File: config.mk
export PLATFORM = asap7
export DESIGN_NAME = ws2812_strip_driver
export DESIGN_NICKNAME = d
export VERILOG_FILES = /design/src/rtl/ws2812_strip_driver.sv
export SDC_FILE = /design/constraint.sdc
export NUM_CORES = 1
export LEC_CHECK = 0
export CORE_AREA = 1 1 13.5 15
export CORNER = BC
export DETAILED_ROUTE_END_ITERATION = 7
export DIE_AREA = 0 0 14.5 16
export DONT_BUFFER_PORTS = 1
export HOLD_SLACK_MARGIN = 6.0
export PLACE_DENSITY_LB_ADDON = 0.12
export SYNTH_ARGS = -nofsm -noshare
export SYNTH_HDL_FRONTEND = slang
export SYNTH_SLANG_ARGS = --single-unit
File: constraint.sdc
# times in ps, capacitances in fF
create_clock -name Clk -period 547 [get_ports Clk]
set_input_delay 109.4 -clock Clk [delete_from_list [all_inputs] [get_ports Clk]]
set_output_delay 109.4 -clock Clk [all_outputs]
set_load 1 [all_outputs]
File: src/rtl/ws2812_strip_driver.sv
// WS2812/SK6812 strip driver: streams NUM_LEDS pixels MSB-first from a valid/ready source,
// then holds the line low for the latch gap and pulses Done.
module ws2812_strip_driver #(
  parameter int unsigned F_CLK     = 12_000_000,
  parameter int unsigned NUM_LEDS  = 8,
  parameter int unsigned BITWIDTH  = 24,
  parameter int unsigned T0H_NS    = 350,
  parameter int unsigned T0L_NS    = 800,
  parameter int unsigned T1H_NS    = 700,
  parameter int unsigned T1L_NS    = 600,
  parameter int unsigned TRESET_US = 60
) (
  input  logic                Clk,
  input  logic                Reset,
  input  logic                Start,
  input  logic [BITWIDTH-1:0] PixelData,
  input  logic                PixelValid,
  output logic                PixelReady,
  output logic                Ws2812Out,
  output logic                Busy,
  output logic                Done,
  output logic                Underrun
);

  function automatic int unsigned cycles_of(input int unsigned t, input int unsigned div);
    logic [63:0] c;
    c = 64'(t) * 64'(F_CLK) / 64'(div);
    return (c == 64'd0) ? 32'd1 : 32'(c);
  endfunction

  localparam int unsigned C0H  = cycles_of(T0H_NS, 1_000_000_000);
  localparam int unsigned C0L  = cycles_of(T0L_NS, 1_000_000_000);
  localparam int unsigned C1H  = cycles_of(T1H_NS, 1_000_000_000);
  localparam int unsigned C1L  = cycles_of(T1L_NS, 1_000_000_000);
  localparam int unsigned CRST = cycles_of(TRESET_US, 1_000_000);

  localparam int unsigned CBIT   = (C0H + C0L > C1H + C1L) ? C0H + C0L : C1H + C1L;
  localparam int unsigned CMAX   = (CRST > CBIT) ? CRST : CBIT;
  localparam int unsigned CW_RAW = $clog2(CMAX + 1);
  localparam int unsigned CW     = (CW_RAW < 16) ? 16 : CW_RAW;
  localparam int unsigned BW     = $clog2(BITWIDTH + 1);
  localparam int unsigned PW     = $clog2(NUM_LEDS + 1);

  // Counters load with length-1 and count down to zero.
  localparam logic [CW-1:0] K0H  = CW'(C0H - 1);
  localparam logic [CW-1:0] K0L  = CW'(C0L - 1);
  localparam logic [CW-1:0] K1H  = CW'(C1H - 1);
  localparam logic [CW-1:0] K1L  = CW'(C1L - 1);
  localparam logic [CW-1:0] KRST = CW'(CRST - 1);
  localparam logic [PW-1:0] NPIX = PW'(NUM_LEDS);

  typedef enum logic [2:0] {
    StIdle, StWaitFirst, StHigh, StLow, StLatch, StDone
  } state_e;

  state_e              state_q, state_d;
  logic [CW-1:0]       cnt_q, cnt_d;
  logic [BW-1:0]       bit_q, bit_d;
  logic [BITWIDTH-1:0] shift_q, shift_d;
  logic [BITWIDTH-1:0] buf_q, buf_d;
  logic                buf_full_q, buf_full_d;
  logic [PW-1:0]       acc_q, acc_d;
  logic [PW-1:0]       sent_q, sent_d;
  logic                line_q, line_d;
  logic                busy_q, busy_d;
  logic                done_q, done_d;
  logic                underrun_q, underrun_d;
  logic                load;
  logic                xfer;

  // Ready is also held low in StDone so a late pixel cannot be swallowed after an underrun.
  assign PixelReady = busy_q && !buf_full_q && (acc_q < NPIX) &&
                      (state_q != StLatch) && (state_q != StDone);
  assign xfer       = PixelValid && PixelReady;
  assign Ws2812Out  = line_q;
  assign Busy       = busy_q;
  assign Done       = done_q;
  assign Underrun   = underrun_q;

  always_comb begin
    state_d    = state_q;
    cnt_d      = cnt_q;
    bit_d      = bit_q;
    shift_d    = shift_q;
    buf_d      = buf_q;
    acc_d      = acc_q;
    sent_d     = sent_q;
    line_d     = line_q;
    busy_d     = busy_q;
    done_d     = 1'b0;
    underrun_d = underrun_q;
    load       = 1'b0;

    unique case (state_q)
      StIdle: begin
        line_d = 1'b0;
        if (Start) begin
          state_d    = StWaitFirst;
          busy_d     = 1'b1;
          underrun_d = 1'b0;
          acc_d      = '0;
          sent_d     = '0;
        end
      end
      StWaitFirst: begin
        if (buf_full_q) begin
          load    = 1'b1;
          state_d = StHigh;
          line_d  = 1'b1;
          cnt_d   = buf_q[BITWIDTH-1] ? K1H : K0H;
        end
      end
      StHigh: begin
        if (cnt_q == '0) begin
          state_d = StLow;
          line_d  = 1'b0;
          cnt_d   = shift_q[BITWIDTH-1] ? K1L : K0L;
        end else begin
          cnt_d = cnt_q - CW'(1);
        end
      end
      StLow: begin
        if (cnt_q != '0) begin
          cnt_d = cnt_q - CW'(1);
        end else if (bit_q != '0) begin
          shift_d = shift_q << 1;
          bit_d   = bit_q - BW'(1);
          state_d = StHigh;
          line_d  = 1'b1;
          cnt_d   = shift_q[BITWIDTH-2] ? K1H : K0H;
        end else if (sent_q == NPIX) begin
          state_d = StLatch;
          cnt_d   = KRST;
        end else if (buf_full_q) begin
          load    = 1'b1;
          state_d = StHigh;
          line_d  = 1'b1;
          cnt_d   = buf_q[BITWIDTH-1] ? K1H : K0H;
        end else begin
          underrun_d = 1'b1;
          state_d    = StLatch;
          cnt_d      = KRST;
        end
      end
      StLatch: begin
        if (cnt_q == '0) begin
          state_d = StDone;
          done_d  = 1'b1;
        end else begin
          cnt_d = cnt_q - CW'(1);
        end
      end
      StDone: begin
        state_d = StIdle;
        busy_d  = 1'b0;
      end
      default: state_d = StIdle;
    endcase

    if (load) begin
      shift_d = buf_q;
      bit_d   = BW'(BITWIDTH - 1);
      sent_d  = sent_q + PW'(1);
    end
    // Buffer drains on load and refills on transfer; both in one cycle leaves it full.
    buf_full_d = (buf_full_q && !load) || xfer;
    if (xfer) begin
      buf_d = PixelData;
      acc_d = acc_q + PW'(1);
    end
  end

  always_ff @(posedge Clk) begin
    if (Reset) begin
      state_q    <= StIdle;
      cnt_q      <= '0;
      bit_q      <= '0;
      shift_q    <= '0;
      buf_q      <= '0;
      buf_full_q <= 1'b0;
      acc_q      <= '0;
      sent_q     <= '0;
      line_q     <= 1'b0;
      busy_q     <= 1'b0;
      done_q     <= 1'b0;
      underrun_q <= 1'b0;
    end else begin
      state_q    <= state_d;
      cnt_q      <= cnt_d;
      bit_q      <= bit_d;
      shift_q    <= shift_d;
      buf_q      <= buf_d;
      buf_full_q <= buf_full_d;
      acc_q      <= acc_d;
      sent_q     <= sent_d;
      line_q     <= line_d;
      busy_q     <= busy_d;
      done_q     <= done_d;
      underrun_q <= underrun_d;
    end
  end

endmodule
# Word-level counts from Yosys, hierarchy flattened
# Cells that the tools add are included.
# op_classes
addsub,4
magnitude_cmp,1
eq_ne,19
mux,52
n_bitwise,2
reduce_logical,34
# ops
operator,n
24-bit 2-to-1 mux,4
16-bit 2-to-1 mux,4
16-bit case mux with 4 select lines,1
10-bit 2-to-1 mux,3
3-bit 2-to-1 mux,10
4-bit 2-to-1 mux,5
5-bit 2-to-1 mux,4
2-bit inequality test (second input constant),10
16-bit zero test,1
1-bit 2-to-1 mux,16
16-bit nonzero test,1
2-bit nonzero test,8
16-bit by 1-bit subtractor with 16-bit output (second input constant),1
3-bit case mux with 5 select lines,1
3-bit inequality test (second input constant),3
3-bit AND reduction,3
4-bit by 1-bit adder with 4-bit output (second input constant),2
4-bit nonzero test,2
3-bit by 2-bit == test with 1-bit output (second input constant),2
3-bit == test (second input constant),2
1-bit logical AND,6
1-bit case mux with 2 select lines,3
2-bit AND reduction,3
6-bit AND reduction,1
other kinds (13),16
# word_totals
register_bits,85
inputBits,28
output_inout_bits,5
elab_cells,125

# Longest topological paths before layout
# Gate-level depths: netlist (run 1).
# logic_depth
word_depth,8
ltp_mapped,9
ltp_nobuf,5

# Worst setup path after synthesis (run 1)
# OpenSTA, ideal clock, no wires.
# synth_path
path_kind,input to register
from,in Reset
to,reg shift_q[18]
arrival_ps,223.3
t_required_ps,531.7
setup_slack_ps,308.4
path_stages,5
path_cell_list,BUFx2 INVx1 BUFx2 AND5x1 AO221x2
# synth_lines
item,line,source
start: declaration,14,"input logic Reset,"
end signal: assignment,191,shift_q <= shift_d;
end: declaration,59,"logic [BITWIDTH-1:0] shift_q, shift_d;"

# Worst setup path after layout (run 1)
# layout_path
from,reg state_q[0]
to,reg shift_q[0]
# layout_via
elab_chain_len,4
elab_cells_between_ends,8
classes_between,eq/ne (3); mux (2); reduce/logical (3)
# layout_rtl
item,line,source
start: declaration,56,"state_e state_q, state_d;"
start signal: assignment,175,state_q <= StIdle;
start signal: assignment,188,state_q <= state_d;
3-bit by 2-bit == test with 1-bit output / 3-bit by 1-bit == test with 1-bit output (equally long branches),94,unique case (state_q)
1-bit case mux with 2 select lines,94,
2-bit inequality test (no source line) / 2-bit nonzero test (equally long branches),--,
3-bit AND reduction (no source line),--,
# Several ways; a longest one is shown, not always the timed one.
# A chain may end at the register's enable or synchronous reset.

==> flow_metrics.py, run 1 <==
metrics = {
    "sta": {
        "fin_skew_ps": 3.84,
        "tightest_slew_ps": 205,
        "hold_viol_final": 0,
        "fmax_mhz": 3200,
        "finalCritPeriodShare": 0.570,
        "tns_ps": 0,
        "rsz0062_at_grt": "no",
        "min_period_ps": 312,
        "setup_viol": 0,
        "maxSlewHeadroom": 0.358,
        "slew_viol_final": 0,
        "hold_ws_ps": 46.0,
    },
    "global_routing": {
        "grt_max_degree": 65,
        "grt_use_total": 0.0717,
        "grt_pass1_wl_mm": 2.16,
        "grt_pass1_vias": 4264,
        "grt_overflow_total": 0,
    },
    "status": {
        "status": "complete, no violations",
    },
    "setup_path": {
        "timing.rr.end": "shift_q[0]$_SDFFE_PP0P_",
        "r2r_start": "state_q[0]$_SDFFE_PP0P_",
        "endpoint": "shift_q[0]$_SDFFE_PP0P_",
        "required_ps": 594,
        "crit_arrival_ps": 359,
        "worstRegToRegCells": 5,
        "setup.worst_path.start_class": "flop",
        "crit_type": "flop to flop",
        "end_kind": "flop",
        "critPathLaunch": "state_q[0]$_SDFFE_PP0P_",
        "rrSetupSlack_ps": 235,
        "path_max_fanout": 29,
    },
    "logic_synthesis": {
        "synth-adder-area-share": 0,
        "syn_area_per_cell_um2": 0.131,
        "syn_area_um2": 69.3,
        "ys_warn_count": 1,
        "ys.flop_type": "DFFHQNx1",
        "ys_seq_elements": 85,
        "syn_nets": 555,
        "yosysSeqAreaShare": 0.358,
        "syn_inst": 527,
        "ys_types": 41,
        "synth-xor-area-share": 0.0139,
        "synthArstFlopShare": 0,
        "yosys.area_share.simple": 0.292,
        "synth_compound_area_frac": 0.250,
        "synth_comb_area_leader": "simple AND/OR/NAND/NOR gates",
    },
    "finish": {
        "n_antenna_cell": 0,
        "final_common_cell": "DFFHQNx1",
        "layout-drive-gt1-share": 0.236,
        "layout_common_cells": "DFFHQNx1, NOR2x1, INVx1, NAND2x1, OA211x2",
        "layout.nets": 524,
        "area_growth_pct": 1.73,
        "fin_area_um2": 70.5,
    },
    "die": {
        "io_pins": 33,
        "die_area_um2": 232,
        "rows": 51,
        "coreArea_um2": 172,
        "die_w_um": 14.5,
        "start_util": 0.403,
        "die_y_um": 16,
    },
    "placement": {
        "dp_hpwl_um": 845,
        "placement.cell_area_um2": 68.7,
        "gp_congestion": 0.530,
        "io_buffers": 0,
    },
    "clock_network": {
        "root_buffer": "BUFx4",
        "cts_made_buffers": 9,
        "ctsHtreeMaxLevel": 3,
        "clk_latency_ps": 49,
        "numClockSinks": 85,
        "ctsHoldBuffers": 0,
        "cts_resized": 0,
        "postCtsSetupBuffers": 0,
        "tritoncts": "built",
        "path_clk_slew_ps": 20,
        "clockBufferDepth": 2,
    },
    "detailed_routing": {
        "detail_route.first_pass.iterations": 4,
        "vias": 4721,
        "drc_errors": 0,
        "wl_per_cell_um": 2.27,
        "viasPerCell": 7.84,
        "wl_mm": 1.37,
        "drt_iter0_drc": 153,
        "ant_nets": 0,
    },
    "power": {
        "internal-power_w": 0.000520,
        "ir_worst_vdd_uv": 3680,
        "p_sw_frac": 0.411,
        "p_leak_nw": 41.8,
        "clock_power_share": 0.175,
        "p_seq_frac": 0.362,
        "combinationalPowerShare": 0.462,
        "switchingPower_w": 0.000363,
        "p_per_area_nw_per_um2": 12500,
    },
    "run": {
        "maxCapViolCount": 0,
    },
    "hold_path": {
        "min_from": "shift_q[0]$_SDFFE_PP0P_",
        "hold_class": "flop to flop",
    },
}
[state kept, by name, indices dropped and copies added, names as in the netlist]
| register | count |
|---|---|
| cnt_q | 16 |
| buf_q | 24 |
| buf_full_q | 1 |
| sent_q | 4 |
| Busy | 1 |
| bit_q | 5 |
| acc_q | 4 |
| state_q | 3 |
| Ws2812Out | 1 |
| shift_q | 24 |
| Underrun | 1 |
| Done | 1 |
[cell type report]
class	count	area, um^2
clock buffer	15	1.72
fill	853	101
inverter	52	2.29
multi-input combinational	346	38.5
sequential	85	24.8
tap	102	2.97
timing repair buffer	2	0.175
[critical path, stage by stage (launching register included)]
cell and delay, ps:
DFFHQNx1 66, INVx1 42, AND3x1 79, AND4x2 44, NOR3x2 35, AO32x1 34
[logic make-up after synthesis]
| logic type | after synthesis |
|---|---|
| and+or+nand+nor | 206 |
| AOI/OAI and AO/OA | 134 |
| buffers and inverters | 96 |
| DFF | 85 |
| xor gates and xnor gates | 6 |
[through the flow]
step                std cells  power, W  worst slack (ps)   util
global route              602  0.000911               229  0.410
floorplan                 527  0.000730               308      -
global placement          587  0.000734               242  0.400
detailed placement        587  0.000733               237  0.400
CTS                       602  0.000883               243  0.410
finish                    602  0.000883               235  0.410
[routing by layer]
| metal | wire (um) | GRT usage | vias to the layer above |
|---|---|---|---|
| M5 | 42 | 0.0260 | 0 |
| M2 | 585 | 0.173 | 2607 |
| M3 | 638 | 0.131 | 228 |
| M1 | - | - | 1851 |
| M7 | 0 | 0 | - |
| M4 | 101 | 0.0217 | 35 |
| M6 | 0 | 0 | 0 |
[power groups by stage]
stage                     logic [W]  registers (W)  clock network, W
final                      0.000408       0.000320          0.000155
after global routing       0.000425       0.000322          0.000164
after CTS                  0.000406       0.000320          0.000158
after detailed placement   0.000404       0.000329                 0
after global placement     0.000406       0.000329                 0
after floorplan            0.000409       0.000320                 0
[how the worst min path moves through the flow]
stage	end	cells after the start	slack (ps)
after floorplan	cnt_q[7]$_SDFFE_PP0P_	1	43
after global placement	cnt_q[7]$_SDFFE_PP0P_	1	45
after detailed placement	shift_q[0]$_SDFFE_PP0P_	2	45
after CTS	shift_q[0]$_SDFFE_PP0P_	2	46
after global routing	shift_q[0]$_SDFFE_PP0P_	2	48
final	shift_q[0]$_SDFFE_PP0P_	2	46
[synth_stat cells (3+ instances only)]
library cell | instances | share of area
BUFx6f | 3 | 0.0063
AO22x1 | 3 | 0.0057
AND5x1 | 28 | 0.047
OR4x1 | 11 | 0.016
INVx1 | 51 | 0.032
AOI21x1 | 13 | 0.022
NAND3x1 | 3 | 0.0069
AO31x2 | 5 | 0.017
AO32x1 | 6 | 0.010
AO21x1 | 17 | 0.021
NAND2x1 | 39 | 0.049
OR3x1 | 7 | 0.0088
DFFHQNx1 | 85 | 0.36
AO221x1 | 19 | 0.040
BUFx3 | 8 | 0.010
BUFx4f | 3 | 0.0051
XNOR2x2 | 5 | 0.012
OAI22x1 | 4 | 0.0084
AND4x1 | 6 | 0.0088
OA211x2 | 35 | 0.059
AOI221x1 | 6 | 0.018
BUFx2 | 30 | 0.032
OA21x2 | 15 | 0.022
AND3x1 | 23 | 0.029
AO221x2 | 5 | 0.012
NOR2x1 | 56 | 0.071
AND2x2 | 20 | 0.025
(Power assumes the default switching activity.)
==> run 2: changes to the inputs <==
Clock period 547 ps to 310 ps, I/O delays scaled along.
==> run 2 against run 1 <==
  * First-iteration DRC count is 2.0% higher
  * Highest routed layer unchanged
  * Critical endpoint is now shift_q[20]$_SDFFE_PP0P_
  * Sequential share of layout area is 0.32 points lower
  * Non-clock buffer count is 6 higher
  * Clock skew is 0.37 ps lower
  * Via count is 0.59% lower
  * Global-route usage is 0.15 points lower
==> flow_metrics.py, run 2 (synthesis gave the netlist of run 1 again) <==
metrics = {
    "status": {
        "status": "complete, no violations",
    },
    "placement": {
        "io_buffers": 0,
        "gp_congestion": 0.526,
        "place_ws_ps": 51.9,
        "dp_hpwl_um": 829,
    },
    "detailed_routing": {
        "viasPerCell": 7.71,
        "drc_errors": 0,
        "drt_iter0_drc": 156,
        "wl_per_cell_um": 2.18,
        "vias": 4693,
        "ant_nets": 0,
        "wl_mm": 1.33,
        "detail_route.first_pass.iterations": 4,
    },
    "setup_path": {
        "crit_path_top_delay_cell": "DFFHQNx1",
        "crit_type": "flop to flop",
        "r2r_start": "cnt_q[3]$_SDFFE_PP0P_",
        "required_ps": 359,
        "max_stage_delay_ps": 51,
        "setup.worst_path.start_class": "flop",
        "timing.rr.end": "shift_q[20]$_SDFFE_PP0P_",
        "end_kind": "flop",
        "crit_arrival_ps": 308,
        "crit_chain": "AND5x2, AND2x4, AND4x2, NOR3x2, AO221x2",
        "worstRegToRegCells": 5,
        "rrSetupSlack_ps": 50,
        "path_max_fanout": 24,
    },
    "power": {
        "switchingPower_w": 0.000652,
        "p_per_area_nw_per_um2": 21900,
        "p_leak_nw": 42.6,
        "p_sw_frac": 0.418,
        "p_seq_frac": 0.357,
        "combinationalPowerShare": 0.467,
        "internal-power_w": 0.000906,
        "ir_worst_vdd_uv": 6360,
        "clock_power_share": 0.176,
    },
    "finish": {
        "reg_top3": "buf_q: 24 flops, shift_q: 24 flops, cnt_q: 16 flops",
        "final_common_cell": "DFFHQNx1",
        "layout_common_cells": "DFFHQNx1, NOR2x1, INVx1, NAND2x1, OA211x2",
        "post-route-util": 0.414,
        "layout.nets": 530,
        "layout-drive-gt1-share": 0.247,
        "seqCellArea_um2": 24.8,
        "area_growth_pct": 2.65,
        "multi_input_area_um2": 38.5,
        "fillers": 838,
        "n_antenna_cell": 0,
    },
    "global_routing": {
        "grt_pass1_wl_mm": 2.15,
        "grt_overflow_total": 0,
        "grt_use_total": 0.0702,
        "grt_pass1_vias": 4268,
        "grt_max_degree": 65,
    },
    "sta": {
        "tightest_slew_ps": 129,
        "setup_slack_ps": 50.3,
        "setup_viol": 0,
        "hold_ws_ps": 18.8,
        "hold_viol_final": 0,
        "fin_skew_ps": 3.47,
        "finalCritPeriodShare": 0.838,
        "min_period_ps": 260,
        "maxSlewHeadroom": 0.597,
        "tns_ps": 0,
        "fmax_mhz": 3850,
        "slew_viol_final": 0,
        "rsz0062_at_grt": "no",
    },
    "clock_network": {
        "path_clk_slew_ps": 21,
        "tritoncts": "built",
        "clockBufferDepth": 2,
        "ctsHoldBuffers": 0,
        "numClockSinks": 85,
        "ctsHtreeMaxLevel": 3,
        "root_buffer": "BUFx4",
        "clk_latency_ps": 49,
        "postCtsSetupBuffers": 0,
        "cts_resized": 0,
        "cts_made_buffers": 9,
    },
    "die": {
        "die_w_um": 14.5,
        "rows": 51,
        "start_util": 0.403,
        "coreArea_um2": 172,
        "die_area_um2": 232,
        "die_y_um": 16,
        "io_pins": 33,
    },
    "run": {
        "maxCapViolCount": 0,
    },
    "hold_path": {
        "worstHoldPathCells": 1,
        "hold_class": "primary input to flop",
        "hold-path-endpoint": "buf_q[4]$_SDFFE_PP0P_",
        "min_from": "PixelData[4]",
    },
}
==> run 2: critical path, delay by kind of cell, from the launching register on <==
family	cells	cell delay, ps
compound gates	1	33
flops	1	51
simple gates	4	159
==> run 2: per-stage QoR <==
| step | cell area, um^2 | std cells | power [W] |
|---|---|---|---|
| final | 71.1 | 609 | 0.00156 |
| after global routing | 71.1 | 609 | 0.00161 |
| after CTS | 71.1 | 609 | 0.00156 |
| after detailed placement | 69.3 | 593 | 0.00129 |
| after global placement | 69.3 | 593 | 0.00129 |
| after floorplan | 69.3 | 527 | 0.00129 |
==> run 2: worst max path at each step <==
stage	from	depth (start not counted)	slack [ps]	end
CTS	cnt_q[1]$_SDFFE_PP0P_	5	57	shift_q[0]$_SDFFE_PP0P_
floorplan	cnt_q[12]$_SDFFE_PP0P_	7	89	shift_q[18]$_SDFFE_PP0P_
finish	cnt_q[3]$_SDFFE_PP0P_	5	50	shift_q[20]$_SDFFE_PP0P_
detailed placement	cnt_q[1]$_SDFFE_PP0P_	5	52	shift_q[0]$_SDFFE_PP0P_
global route	cnt_q[1]$_SDFFE_PP0P_	5	44	shift_q[18]$_SDFFE_PP0P_
global placement	cnt_q[1]$_SDFFE_PP0P_	5	54	shift_q[0]$_SDFFE_PP0P_
==> run 2: layout make-up <==
cell class / count / share of cell area
Clock buffer: 13 / 0.0205
Clock inverter: 3 / 0.00451
Inverter: 52 / 0.0322
Multi-Input combinational cell: 346 / 0.542
Sequential cell: 85 / 0.349
Tap cell: 102 / 0.0418
Timing Repair Buffer: 8 / 0.0107
==> run 2: per-layer routing <==
layer  track usage  part of all wire  routed length (um)
M7               0                 0                   0
M5          0.0222             0.027                  36
M3           0.127              0.46                 614
M6               0                 0                   0
M2           0.173              0.44                 583
M4          0.0210             0.071                  95
==> run 2: power by group through the flow <==
| stage | clock network [W] | logic, W | registers (W) |
|---|---|---|---|
| final | 0.000275 | 0.000728 | 0.000556 |
| after global routing | 0.000293 | 0.000756 | 0.000560 |
| after CTS | 0.000281 | 0.000722 | 0.000556 |
| after detailed placement | 0 | 0.000719 | 0.000573 |
| after global placement | 0 | 0.000718 | 0.000573 |
| after floorplan | 0 | 0.000723 | 0.000565 |
